**src/rtl/usb_in_fifo.sv**
```systemverilog
// usb_in_fifo
// Byte FIFO in front of the USB core's IN data path with packet-level
// retransmit. A producer pushes bytes; each IN transaction reads them through a
// speculative pointer. Bytes are released only when the host ACKs the packet.
// A failed or timed-out transaction leaves the committed read pointer alone, so
// the next IN replays the same bytes.
//
// Optional feature: define USB_IN_FIFO_OVF_EN to count write attempts made
// while full (saturating at 8'hFF). Otherwise ovf_count is tied to 0.
//
// Ports:
//   clk, rst             clock, synchronous active-high reset
//   wr_data/wr_valid     producer byte and write request
//   wr_ready             space available (committed level < 2^DEPTH_LOG2)
//   txn_start            pulse: IN data phase begins
//   txn_end              pulse: transaction finished (abort unless success)
//   data_strobe          core consumed the presented byte
//   success              pulse: host ACKed the packet (commit)
//   data_in/data_in_valid registered byte to the core; valid low = end of packet
//   level, empty         committed occupancy (wr_ptr - rd_ptr)
//   ovf_count            overflow attempt counter
//
// state | meaning
// ------+-------------------------------------------------------------
// IDLE  | no packet in flight, data_in_valid low
// LOAD  | fetch mem[sp_ptr] into data_in, decide whether it is payload
// SEND  | byte presented; wait for strobe (or go DONE if not valid)
// DONE  | packet payload exhausted, wait for success/txn_end

module usb_in_fifo #(
  parameter int DEPTH_LOG2 = 7,
  parameter int MAX_PACKET = 64
) (
  input  logic                  clk,
  input  logic                  rst,
  input  logic [7:0]            wr_data,
  input  logic                  wr_valid,
  output logic                  wr_ready,
  input  logic                  txn_start,
  input  logic                  txn_end,
  input  logic                  data_strobe,
  input  logic                  success,
  output logic [7:0]            data_in,
  output logic                  data_in_valid,
  output logic [DEPTH_LOG2:0]   level,
  output logic                  empty,
  output logic [7:0]            ovf_count
);

  localparam int PW    = DEPTH_LOG2 + 1;
  localparam int DEPTH = 1 << DEPTH_LOG2;
  localparam logic [6:0] MAX_PKT_C = 7'(MAX_PACKET);

  typedef enum logic [1:0] {
    S_IDLE,
    S_LOAD,
    S_SEND,
    S_DONE
  } state_t;

  state_t state, state_nxt;

  logic [7:0]    mem [DEPTH];
  logic [PW-1:0] wr_ptr;
  logic [PW-1:0] rd_ptr;
  logic [PW-1:0] sp_ptr;
  logic [6:0]    sent;

  logic wr_en;
  logic do_start;
  logic do_load;
  logic do_adv;
  logic do_commit;
  logic do_abort;

  assign level    = wr_ptr - rd_ptr;
  assign empty    = (level == '0);
  // level never exceeds DEPTH, so its MSB is set exactly when full.
  assign wr_ready = ~level[DEPTH_LOG2];
  assign wr_en    = wr_valid & wr_ready;

  always_comb begin
    state_nxt = state;
    do_start  = 1'b0;
    do_load   = 1'b0;
    do_adv    = 1'b0;
    do_commit = 1'b0;
    do_abort  = 1'b0;

    case (state)
      S_IDLE: begin
        if (txn_start) begin
          do_start  = 1'b1;
          state_nxt = S_LOAD;
        end
      end
      S_LOAD: begin
        do_load   = 1'b1;
        state_nxt = S_SEND;
      end
      S_SEND: begin
        if (data_in_valid && data_strobe) begin
          do_adv    = 1'b1;
          state_nxt = S_LOAD;
        end else if (!data_in_valid) begin
          state_nxt = S_DONE;
        end
      end
      S_DONE: begin
        state_nxt = S_DONE;
      end
      default: begin
        state_nxt = S_IDLE;
      end
    endcase

    // Commit/abort end the packet from any active state and win over
    // a fetch or advance in the same cycle.
    if (state != S_IDLE) begin
      if (success) begin
        do_commit = 1'b1;
        do_load   = 1'b0;
        do_adv    = 1'b0;
        state_nxt = S_IDLE;
      end else if (txn_end) begin
        do_abort  = 1'b1;
        do_load   = 1'b0;
        do_adv    = 1'b0;
        state_nxt = S_IDLE;
      end
    end
  end

  always_ff @(posedge clk) begin
    if (rst) begin
      state <= S_IDLE;
    end else begin
      state <= state_nxt;
    end
  end

  always_ff @(posedge clk) begin
    if (rst) begin
      wr_ptr <= '0;
    end else if (wr_en) begin
      wr_ptr <= wr_ptr + 1'b1;
    end
  end

  always_ff @(posedge clk) begin
    if (wr_en && !rst) begin
      mem[wr_ptr[DEPTH_LOG2-1:0]] <= wr_data;
    end
  end

  always_ff @(posedge clk) begin
    if (rst) begin
      rd_ptr        <= '0;
      sp_ptr        <= '0;
      sent          <= '0;
      data_in       <= '0;
      data_in_valid <= 1'b0;
    end else begin
      if (do_start) begin
        sp_ptr <= rd_ptr;
        sent   <= '0;
      end
      if (do_load) begin
        data_in       <= mem[sp_ptr[DEPTH_LOG2-1:0]];
        data_in_valid <= (sp_ptr != wr_ptr) && (sent < MAX_PKT_C);
      end
      if (do_adv) begin
        sp_ptr <= sp_ptr + 1'b1;
        sent   <= sent + 1'b1;
      end
      if (do_commit) begin
        rd_ptr <= sp_ptr;
      end
      if (do_commit || do_abort) begin
        data_in_valid <= 1'b0;
      end
    end
  end

`ifdef USB_IN_FIFO_OVF_EN
  logic [7:0] ovf_q;

  always_ff @(posedge clk) begin
    if (rst) begin
      ovf_q <= '0;
    end else if (wr_valid && !wr_ready && (ovf_q != 8'hFF)) begin
      ovf_q <= ovf_q + 8'd1;
    end
  end

  assign ovf_count = ovf_q;
`else
  assign ovf_count = 8'h00;
`endif

endmodule

```
**config.mk**
```make
export PLATFORM = ihp-sg13g2
export DESIGN_NAME = usb_in_fifo
export DESIGN_NICKNAME = d
export VERILOG_FILES = /design/src/rtl/usb_in_fifo.sv
export SDC_FILE = /design/constraint.sdc
export NUM_CORES = 1
export LEC_CHECK = 0
export BUFFER_PORTS_ARGS = -buffer_cell sg13g2_buf_1
export CAP_MARGIN = 10
export CORE_MARGIN = 24
export CORE_UTILIZATION = 56
export DETAILED_ROUTE_END_ITERATION = 12
export PLACE_DENSITY = 0.83
export SYNTH_ARGS = -nofsm -noshare
export SYNTH_HDL_FRONTEND = slang
export SYNTH_SLANG_ARGS = --single-unit
```
**constraint.sdc**
```tcl
create_clock -name clk -period 2.1 [get_ports clk]
set_input_delay 0.525 -clock clk [delete_from_list [all_inputs] [get_ports clk]]
set_output_delay 0.525 -clock clk [all_outputs]
set_load 0.02 [all_outputs]
```
# Word-level counts from Yosys, hierarchy flattened
# Memory sizes are Yosys's and may differ from the RTL's. A register that Yosys moved wholly into a read port is not among the register bits.
# Index checks and enable logic that the tools add are counted.
[word_totals]
register_bits = 34
mem_bits_rw = 1024
input_bits = 15
output_inout_bits = 27
elab_cells = 57
mem_count = 1
[op_classes]
add_sub_neg = 4
order_cmp = 1
n_eq_ne = 4
mux = 29
bitwise = 2
reduce_logical = 10
[mem_list]
columns = ["name", "words", "word_bits", "read_ports", "rd_ports_with_merged_regs", "wr", "line", "text"]
rows = [
  ["mem", 128, 8, 1, 1, 1, "63", "logic [7:0] mem [DEPTH];"],
]
[ops]
columns = ["operator", "count"]
rows = [
  ["1-bit two-way mux", 18],
  ["8-bit by 1-bit adder with 8-bit output (second input constant)", 2],
  ["8-bit two-way mux", 2],
  ["7-bit two-way mux", 2],
  ["2-bit two-way mux", 6],
  ["8-bit zero test", 1],
  ["8-bit inequality test", 1],
  ["2-bit one-hot mux with 4 select lines", 1],
  ["8-bit subtractor", 1],
  ["7-bit by 1-bit adder with 7-bit output (second input constant)", 1],
  ["7-bit less-than comparator (second input constant)", 1],
  ["2-bit == test (second input constant)", 2],
  ["2-bit nonzero test", 2],
  ["1-bit logical AND", 3],
  ["2-bit by 1-bit == test with 1-bit output (second input constant)", 1],
  ["2-bit zero test", 1],
  ["2-bit OR reduction", 1],
  ["1-bit bitwise AND", 1],
  ["1-bit zero test", 1],
  ["1-bit logical OR", 1],
  ["1-bit inverter", 1],
]

# Logic depth before layout (Yosys ltp)
# Gate-level depths: netlist (run 1).
[logic_depth]
word_depth = 7
ltp_mapped = 15
depth_no_buf = 8

# Worst setup path after synthesis (run 1)
# Ideal clock, no wire load.
[synth_path]
kind = "flip-flop to output port"
start = "register rd_ptr[0]"
end = "output empty"
t_arrival_ps = 1813
setup_slack_ps = -238
path_stages_with_launch = 15
cell_sequence = "dfrbpq_1 buf_8 nor2b_2 a221oi_1 buf_4 a21o_2 buf_8 nand2b_2 a221oi_1 buf_4 nor4_1 buf_4 or2_1 buf_2 nor4_1"
[synth_via]
elab_chain_cells = 2
[synth_rtl]
columns = ["item", "line", "text"]
rows = [
  ["start: declaration", "65", "logic [PW-1:0] rd_ptr;"],
  ["start signal: assignment", "177", "rd_ptr <= sp_ptr;"],
  ["8-bit subtractor", "76", "assign level = wr_ptr - rd_ptr;"],
  ["via level[7]", "45", "output logic [DEPTH_LOG2:0] level,"],
  ["8-bit zero test", "77", "assign empty = (level == '0);"],
  ["end: declaration", "46", "output logic empty,"],
]
# The timed path passes the listed nets, and every way through them passes these cells.

# Worst setup path after layout (run 1)
[layout_path]
start = "register rd_ptr[1]"
end = "output wr_ready"
[layout_via]
elab_chain_cells = 2
[layout_rtl]
columns = ["item", "line", "text"]
rows = [
  ["8-bit subtractor", "76", ""],
  ["1-bit inverter", "79", "assign wr_ready = ~level[DEPTH_LOG2];"],
  ["end: declaration", "38", "output logic wr_ready,"],
]
# Every way passes these cells.

==> results of run 1 <==
-- layout make-up --
type                       count  area share, %
sequential                  1066           45.2
multi-input combinational   2331           32.0
tie                         1074           6.74
timing repair buffer         780           8.51
clock buffer                 190           7.46
inverter                      18         0.0926
-- kinds of logic (layout without fill, tap and decap cells) --
logic type | Yosys count | in the layout | share of synthesized area, %
xor gates and xnor gates | 24 | 24 | 0.362
AOI/OAI and AO/OA | 489 | 489 | 5.09
and+or+nand+nor | 573 | 573 | 5.26
DFF | 1066 | 1066 | 54.3
other | 2 | 1074 | 0.0151
muxes | 1245 | 1245 | 27.7
buffers and inverters | 497 | 988 | 7.20
-- state kept, by name (all words and copies together) (netlist names) --
signal         count
mem             1024
data_in            8
rd_ptr             8
sp_ptr             8
wr_ptr             8
sent               7
state              2
data_in_valid      1
-- timing repair --
action / CTS / global route
setup buffers: 24 / 29
setup endpoints to repair: 1029 / 1032
pin swaps: 70 / 80
gates resized for setup: 76 / 80
-- worst reg2reg max path: stages, from the launching register on --
cell and delay (ps):
sg13g2_dfrbpq_2 190, sg13g2_nand2b_2 100, sg13g2_a221oi_1 200, sg13g2_buf_8 140, sg13g2_o21ai_1 80, sg13g2_nand2b_2 150
sg13g2_a221oi_1 210, sg13g2_buf_2 180, sg13g2_nor4_2 70, sg13g2_buf_8 130, sg13g2_buf_8 90, sg13g2_buf_16 70
sg13g2_o21ai_1 210, sg13g2_buf_8 160, sg13g2_mux2_2 180
-- layer usage --
layer / vias up / part of all wire [%] / track usage [%]
Metal4: 23 / 6.1 / 0.973
Metal3: 1392 / 44 / 19.3
Metal2: 16816 / 50 / 28.2
Metal5: - / 0.084 / 0
Metal1: 17147 / - / -
-- placed cells by master, fill, tap and decap left out, types with 19 or more instances in the layout --
| cell | count |
|---|---|
| sg13g2_tiehi | 1066 |
| sg13g2_nand2_1 | 115 |
| sg13g2_nor3_1 | 26 |
| sg13g2_buf_2 | 122 |
| sg13g2_buf_1 | 422 |
| sg13g2_a22oi_1 | 36 |
| sg13g2_mux4_1 | 197 |
| sg13g2_mux2_1 | 963 |
| sg13g2_nand3_1 | 63 |
| sg13g2_buf_16 | 209 |
| sg13g2_nand4_1 | 19 |
| sg13g2_a221oi_1 | 62 |
| sg13g2_nand2b_1 | 177 |
| sg13g2_buf_4 | 35 |
| sg13g2_buf_8 | 182 |
| sg13g2_a21oi_1 | 54 |
| sg13g2_nor2_1 | 85 |
| sg13g2_nor2b_1 | 19 |
| sg13g2_dfrbpq_1 | 1063 |
| sg13g2_o21ai_1 | 324 |
| sg13g2_mux2_2 | 85 |
-- report_power, final --
part           internal [mW]  switching [mW]
clock network           13.2            6.45
registers               27.8          0.0907
logic                  0.354           0.763
-- worst max path at each step --
stage	startpoint	to	depth (start not counted)	slack [ps]
finish	rd_ptr[1]	wr_ready	13	-540
CTS	rd_ptr[1]	empty	11	-590
detailed placement	rd_ptr[1]	mem[108][0]	12	-350
global placement	rd_ptr[0]	mem[40][0]	12	-410
global route	rd_ptr[1]	empty	11	-690
floorplan	rd_ptr[0]	empty	14	-90
==> results.cfg, run 1 <==
[timing]
final-max-slew-violation-count = 0
post-route-period-util_pct = 126
post-route-worst-setup-slack_ps = -539
slew_headroom_pct = 75.7
worst-slew-pin-transition_ps = 609
grt_setup_unrepaired = true
hold_violations = 0
fmaxAchievable_ghz = 0.379
whs_ps = 288
finalSetupViolCount = 762
final.min_clock_period_ps = 2640
clock_skew_ps = 16.9
final.setup.tns_ps = -33730
drv_fanout = 1

[routing]
drt-metal2-wl_um = 101000
route.detailed.vias_per_inst = 6.48
wl_metal3_um = 90400
ant_nets = 0
total_via_count_after_detailed_routing = 35378
detailroute.wirelength.metal4_um = 12600
postRouteWirelength_um = 204000
route.detailed.drc = 0
wl_per_cell_um = 37.5
initialDrtViolationCount = 2633
drtPass1Iterations = 5

[global_route]
groute.usage.overall_pct = 11.9
global_route_wire_length_before_repair_um = 295000
antenna_found_initial = 1
gr-total-overflow = 0
first_global_vias = 36165
largest_net_degree_at_the_start_of_global_routing = 17

[cts]
clk_path_buf_depth = 4
number_of_buffers_created_by_cts = 183
clk_pin_slew_worst_paths_ps = 20
cts.sink_count = 1066
holdBufCountCts = 0
clockRootBuffer = sg13g2_buf_16
clock_latency_ps = 420
tritoncts_clock_tree = done
cts-htree-levels = 5

[hold_path]
hp-start = txn_end
holdCritPathClass = in -> reg
whs_endpoint = state[1]
hold_path_depth = 2

[yosys]
synthDominantAreaCellType = sg13g2_dfrbpq_1
synth_cell_type_count = 41
yosys_warnings = 1
synth_seq_cells = 1066
ys_top_cells_by_area = sg13g2_dfrbpq_1 54%, sg13g2_mux2_1 18%, sg13g2_mux4_1 7.8%, sg13g2_buf_8 3.2%, sg13g2_o21ai_1 3.1%
yosys.cell_count.top_type = sg13g2_dfrbpq_1
yosys_most_used_dff = sg13g2_dfrbpq_1
synth.cell_area_um2 = 96100
syn_inst = 3896
syn-mean-instance-area_um2 = 24.7
synth.top_cell.area_share_pct = 54.3
synth.yosys.seq_area_share_pct = 54.3
post_synth_most_frequent_cells = 1066 x sg13g2_dfrbpq_1, 963 x sg13g2_mux2_1, 324 x sg13g2_o21ai_1

[cells_and_area]
area_delta_synth_final_pct = 20.2
drive_above_1_share_pct = 12.1
area.sequential_um2 = 52200
antennaDiodeCount = 0
nets = 5469
fill_cells = 6701
post_layout_nonfiller_instances = 5459
postLayoutCellArea_um2 = 116000
multi_input_comb_area_um2 = 37000
finalCoreUtilization_pct = 68.4

[power]
pwr_density_cell_nw_per_um2 = 421
power.leakage_nw = 4340
report.power.total_mw = 48.6
max-vdd-ir-drop_v = 0.00864

[setup_path]
critical_path_buf_inv_count = 6
critical_path_peak_fanout = 4
rr_startpoint = rd_ptr[1]
timing.critical_path.slowest_cell_delay_ps = 210
critical-path-slowest-cell = sg13g2_a221oi_1
ff2ff_setup_slack_ps = -180
critPathRequiredTime_ps = 1570
cp_cell_sequence = nand2b_2, a221oi_1, buf_8, o21ai_1, nand2b_2, a221oi_1, buf_1, nor4_2, or2_2, buf_4, buf_8, inv_2, buf_8
cp_top_family = buffers and inverters
critical_path_at_ps = 2110
cp-end-kind = output pin
worst-r2r-cell-count = 14
worst_path_most_repeated_cell = sg13g2_buf_8
criticalPathCategory = reg -> out
worstReg2RegEnd = mem[67][3]
worst_setup_start_kind = register

[floorplan]
core_area_um2 = 169000
effective_utilization_at_floorplan_pct = 56.8
fp.dieH_um = 462
boundaryPins = 42
chipWidth_um = 462
die_area_um2 = 214000
site_rows = 108
floorplan.tapcells = 0

[place]
placed_area_um2 = 105000
dpl_worst_slack_ps = -347
io_buffer_count = 33
detailed_place_hpwl_um = 147000
place_congestion = 0.492
place.detailed.instances = 5231

[run_status]
run_status = finished with violations
violated_checks = fanout limit, setup timing

[flow_run]
timing.max_cap.violations = 0
No activity file was read; power rests on OpenSTA's default activity.
==> run 2, diff against run 1 <==
--- a/config.mk
+++ b/config.mk
@@ -7,8 +7,10 @@
 export LEC_CHECK = 0
 export BUFFER_PORTS_ARGS = -buffer_cell sg13g2_buf_1
 export CAP_MARGIN = 10
+export CELL_PAD_IN_SITES_DETAIL_PLACEMENT = 1
+export CELL_PAD_IN_SITES_GLOBAL_PLACEMENT = 1
 export CORE_MARGIN = 24
-export CORE_UTILIZATION = 56
+export CORE_UTILIZATION = 49
 export DETAILED_ROUTE_END_ITERATION = 12
 export PLACE_DENSITY = 0.83
 export SYNTH_ARGS = -nofsm -noshare
==> run 2 against run 1 <==
  * The run still ends with fanout limit, setup timing unresolved
  * Setup slack improved by 33 ps
  * Highest routed layer unchanged
  * Clock power about the same
  * Largest power group unchanged
  * Die area increased by 13%
==> results.cfg, run 2 (synthesized netlist as in run 1, its figures left out) <==
[routing]
initialDrtViolationCount = 2210
route.detailed.vias_per_inst = 6.53
postRouteWirelength_um = 228000
route.detailed.drc = 0
wl_per_cell_um = 41.6
ant_nets = 0
total_via_count_after_detailed_routing = 35748
drtPass1Iterations = 5

[timing]
worst-slew-pin-transition_ps = 677
whs_ps = 301
post-route-period-util_pct = 124
slew_headroom_pct = 73.0
grt_setup_unrepaired = true
final.min_clock_period_ps = 2610
finalSetupViolCount = 1027
final-max-slew-violation-count = 0
drv_fanout = 1
post-route-worst-setup-slack_ps = -506
fmaxAchievable_ghz = 0.384
hold_violations = 0
clock_skew_ps = 20.3

[run_status]
violated_checks = fanout limit, setup timing
run_status = finished with violations

[cts]
clk_path_buf_depth = 4
clk_pin_slew_worst_paths_ps = 20
number_of_buffers_created_by_cts = 183
cts.sink_count = 1066
clockRootBuffer = sg13g2_buf_16
tritoncts_clock_tree = done
holdBufCountCts = 0
clock_latency_ps = 420
cts-htree-levels = 5

[setup_path]
cp_cell_sequence = buf_2, nor2b_2, a221oi_1, buf_2, buf_4, a21o_2, a21oi_2, a221oi_1, buf_2, nor4_2, or2_2, buf_1, inv_2, buf_8
criticalPathCategory = reg -> out
worst_path_most_repeated_cell = sg13g2_buf_2
cp-end-kind = output pin
critical_path_peak_fanout = 3
critPathRequiredTime_ps = 1570
critical_path_at_ps = 2080
timing.critical_path.slowest_cell_delay_ps = 200
worst_setup_start_kind = register
critical-path-slowest-cell = sg13g2_nor4_2

[floorplan]
die_area_um2 = 241000
fp.dieH_um = 491
effective_utilization_at_floorplan_pct = 49.5
boundaryPins = 42
floorplan.tapcells = 0
site_rows = 116
core_area_um2 = 194000
chipWidth_um = 491

[cells_and_area]
post_layout_nonfiller_instances = 5474
drive_above_1_share_pct = 12.4
area_delta_synth_final_pct = 20.2
flip_flop_count_of_the_largest_register_all_copies_and_words_added = 1024
finalCoreUtilization_pct = 59.5
final_common_cell = sg13g2_tiehi
fill_cells = 10966
area.sequential_um2 = 52200
postLayoutCellArea_um2 = 116000
nets = 5483
mostFrequentLayoutCells = 1066 x sg13g2_tiehi, 1065 x sg13g2_dfrbpq_1, 963 x sg13g2_mux2_1
multi_input_comb_area_um2 = 37000

[place]
io_buffer_count = 33
detailed_place_hpwl_um = 162000
place.detailed.instances = 5244
placed_area_um2 = 106000
place_congestion = 0.487

[power]
pwr_density_cell_nw_per_um2 = 422
report.power.total_mw = 48.8
max-vdd-ir-drop_v = 0.00659
power.leakage_nw = 5250

[hold_path]
holdCritPathClass = reg -> reg

[global_route]
largest_net_degree_at_the_start_of_global_routing = 17
antenna_found_initial = 2
gr-total-overflow = 0
global_route_wire_length_before_repair_um = 329000
first_global_vias = 38046
groute.usage.overall_pct = 11.9

[flow_run]
timing.max_cap.violations = 0
==> run 2: changes by cell type in the layout (fill, tap and decap cells not counted), moves of 2 or more <==
cell / before / now
sg13g2_buf_1: 422 / 415
sg13g2_buf_16: 209 / 201
sg13g2_buf_2: 122 / 142
sg13g2_buf_4: 35 / 39
sg13g2_buf_8: 182 / 187
sg13g2_dfrbpq_1: 1063 / 1065
sg13g2_dfrbpq_2: 3 / 1
==> run 2: power by group <==
group | total, mW | switching [mW] | internal (mW)
logic | 1.16 | 0.789 | 0.368
registers | 27.9 | 0.0902 | 27.8
clock network | 19.7 | 6.54 | 13.2
==> run 2: stage by stage <==
stage	TNS (ps)	setup WS, ps
CTS	-355370	-486
global placement	-86140	-242
detailed placement	-109130	-257
global route	-608770	-705
finish	-412920	-506
floorplan	-89.3	-89.3
==> run 2: path summary, 6_finish.rpt <==
path              from           to  slack (ps)  cells past startpoint
max          rd_ptr[1]     wr_ready        -510                     14
min            sent[3]      sent[3]         300                      2
max reg2reg  rd_ptr[1]  mem[103][3]        -500                     24
min reg2reg    sent[3]      sent[3]         300                      2
==> run 2: layer usage <==
metal / wire length (um) / global-route usage [%]
Metal2: 118000 / 29.1
Metal3: 99900 / 18.9
Metal4: 9860 / 0.699
Metal5: 336 / 0.0209
==> run 2: cell type report <==
type,count,share of cell area (%)
multi-input cells,2331,32.0
diodes,1,0.00471
inverters,18,0.0911
clock buffers,190,7.46
repair buffers,794,8.46
flip-flops and latches,1066,45.2
tie cells,1074,6.75
==> run 2: critical path: cells and delay by family (launching register included) <==
| kind | cells | cell delay (ps) |
|---|---|---|
| and+or+nand+nor | 3 | 490 |
| DFF | 1 | 190 |
| buffers and inverters | 7 | 600 |
| AOI/OAI and AO/OA | 4 | 380 |
==> run 2: what timing repair did <==
action                                  in CTS  in global routing
endpoints found under the setup margin    1010               1034
setup buffers                               47                  7
pin swaps                                   39                 21
gates resized for setup                     98                 11
==> run 3, diff against run 2 <==
--- a/config.mk
+++ b/config.mk
@@ -12,6 +12,7 @@
 export CORE_MARGIN = 24
 export CORE_UTILIZATION = 49
 export DETAILED_ROUTE_END_ITERATION = 12
+export GPL_TIMING_DRIVEN = 0
 export PLACE_DENSITY = 0.83
 export SYNTH_ARGS = -nofsm -noshare
 export SYNTH_HDL_FRONTEND = slang
==> run 3 against run 2 <==
  * The run still ends with fanout limit, setup timing unresolved
  * Via count rose by 12%
  * Critical path type is now reg -> reg
  * Maximum frequency fell by 5.2%
  * Largest cell class unchanged
  * Flip-flop and latch count did not move
==> results.cfg, run 3 (synthesized netlist as in run 1, its figures left out) <==
[cells_and_area]
finalCoreUtilization_pct = 62.4
fill_cells = 10601
postLayoutCellArea_um2 = 121000
nets = 5558
area_delta_synth_final_pct = 25.9
flip_flop_count_of_the_largest_register_all_copies_and_words_added = 1024
drive_above_1_share_pct = 14.4
final_common_cell = sg13g2_tiehi
mostFrequentLayoutCells = 1066 x sg13g2_tiehi, 1059 x sg13g2_dfrbpq_1, 963 x sg13g2_mux2_1

[routing]
ant_nets = 0
wl_per_cell_um = 59.1
wl_metal3_um = 144000
highest_layer = Metal5
total_via_count_after_detailed_routing = 40027
postRouteWirelength_um = 328000
drtPass1Iterations = 5
route.detailed.vias_per_inst = 7.21
route.detailed.drc = 0
detailroute.wirelength.metal4_um = 38700
initialDrtViolationCount = 4124
drt-metal2-wl_um = 141000

[floorplan]
core_area_um2 = 194000
chipWidth_um = 491
effective_utilization_at_floorplan_pct = 49.5
floorplan.tapcells = 0
site_rows = 116
boundaryPins = 42
fp.dieH_um = 491
die_area_um2 = 241000

[cts]
clk_pin_slew_worst_paths_ps = 30
cts-htree-levels = 5
holdBufCountCts = 0
clock_latency_ps = 420
number_of_buffers_created_by_cts = 183
cts.sink_count = 1066
tritoncts_clock_tree = done
clk_path_buf_depth = 4
clockRootBuffer = sg13g2_buf_16

[setup_path]
critical-path-slowest-cell = sg13g2_dfrbpq_2
critPathRequiredTime_ps = 2400
critPathCapture = mem[19][7]
timing.critical_path.from = wr_ptr[1]
timing.critical_path.slowest_cell_delay_ps = 200
criticalPathCategory = reg -> reg
critical_path_peak_fanout = 8
worstReg2RegEnd = mem[19][7]
ff2ff_setup_slack_ps = -650
rr_startpoint = wr_ptr[1]
worst_path_most_repeated_cell = sg13g2_buf_8
worst_setup_start_kind = register
critical_path_at_ps = 3050
worst-r2r-cell-count = 25
cp-end-kind = register

[global_route]
first_global_vias = 39651
largest_net_degree_at_the_start_of_global_routing = 17
antenna_found_initial = 4
groute.usage.overall_pct = 17.0
global_route_wire_length_before_repair_um = 430000
gr-total-overflow = 0

[timing]
post-route-worst-setup-slack_ps = -650
grt_setup_unrepaired = true
final-max-slew-violation-count = 0
slew_headroom_pct = 72.6
clock_skew_ps = 19.4
final.min_clock_period_ps = 2750
hold_violations = 0
fmaxAchievable_ghz = 0.364
final.setup.tns_ps = -571730
post-route-period-util_pct = 131
finalSetupViolCount = 1046
drv_fanout = 2
worst-slew-pin-transition_ps = 687

[place]
detailed_place_hpwl_um = 239000
io_buffer_count = 22
place_congestion = 0.594
placed_area_um2 = 106000

[flow_run]
timing.max_cap.violations = 0

[power]
max-vdd-ir-drop_v = 0.0115
report.power.total_mw = 49.1
pwr_density_cell_nw_per_um2 = 406
power.leakage_nw = 5080

[run_status]
violated_checks = fanout limit, setup timing
run_status = finished with violations

[hold_path]
holdCritPathClass = in -> reg
hp-start = txn_end
==> run 3: changes by cell type in the layout (fill, tap and decap cells not counted), moves of 6 or more <==
cell	delta
sg13g2_a21oi_2	+6
sg13g2_dfrbpq_2	+6
sg13g2_buf_8	+73
sg13g2_dfrbpq_1	-6
sg13g2_buf_4	+15
sg13g2_buf_2	-89
sg13g2_buf_1	-21
sg13g2_buf_16	+97
sg13g2_a21oi_1	-6
==> run 3: routing by layer <==
metal	vias to the layer above	GRT usage [%]
Metal1	17402	-
Metal2	19807	36.0
Metal3	2557	27.4
Metal4	261	5.33
Metal5	-	0.387
==> run 3: power breakdown <==
group          switching, mW  internal (mW)  total, mW
Combinational          0.898          0.339       1.24
Sequential            0.0921           27.8       27.9
Clock                   6.82           13.2       20.0
Total                   7.81           41.3       49.1
==> run 3: worst min-delay path by stage <==
stage | to | cells after the start
floorplan | sent[3] | 2
global placement | sent[3] | 2
global route | state[1] | 2
finish | state[1] | 2
detailed placement | mem[69][2] | 1
CTS | state[1] | 2
==> run 3: area by class of cell <==
cell class	instances	area [um2]	share of cell area, %
antenna	2	10.9	0.00899
buffer	466	8350	6.90
tie	1074	7790	6.44
inverter	18	151	0.124
clock buffer	190	8620	7.12
multi-input combinational	2331	37100	30.6
sequential	1066	52200	43.1
timing repair buffer	403	6800	5.62
==> run 3: what timing repair did <==
item | CTS | global route
endpoints found under the setup margin | 1059 | 1050
pin swaps | 136 | 65
setup buffers | 96 | 35
resized for setup | 682 | 61
==> run 3: critical path, delay by kind of cell, from the launching register on <==
family	cells	cell delay (ps)
DFF	1	200
buffers and inverters	17	1490
muxes	1	140
and+or+nand+nor	3	400
AOI/OAI and AO/OA	4	370
==> run 3: metrics by stage <==
| step | hold slack [ps] | setup slack [ps] | instances |
|---|---|---|---|
| global route | 163 | -809 | 5548 |
| global placement | 297 | -1260 | 4990 |
| detailed placement | 308 | -2770 | 5249 |
| finish | 254 | -650 | 5550 |
| floorplan | 281 | -89.3 | 4968 |
| CTS | 158 | -685 | 5530 |
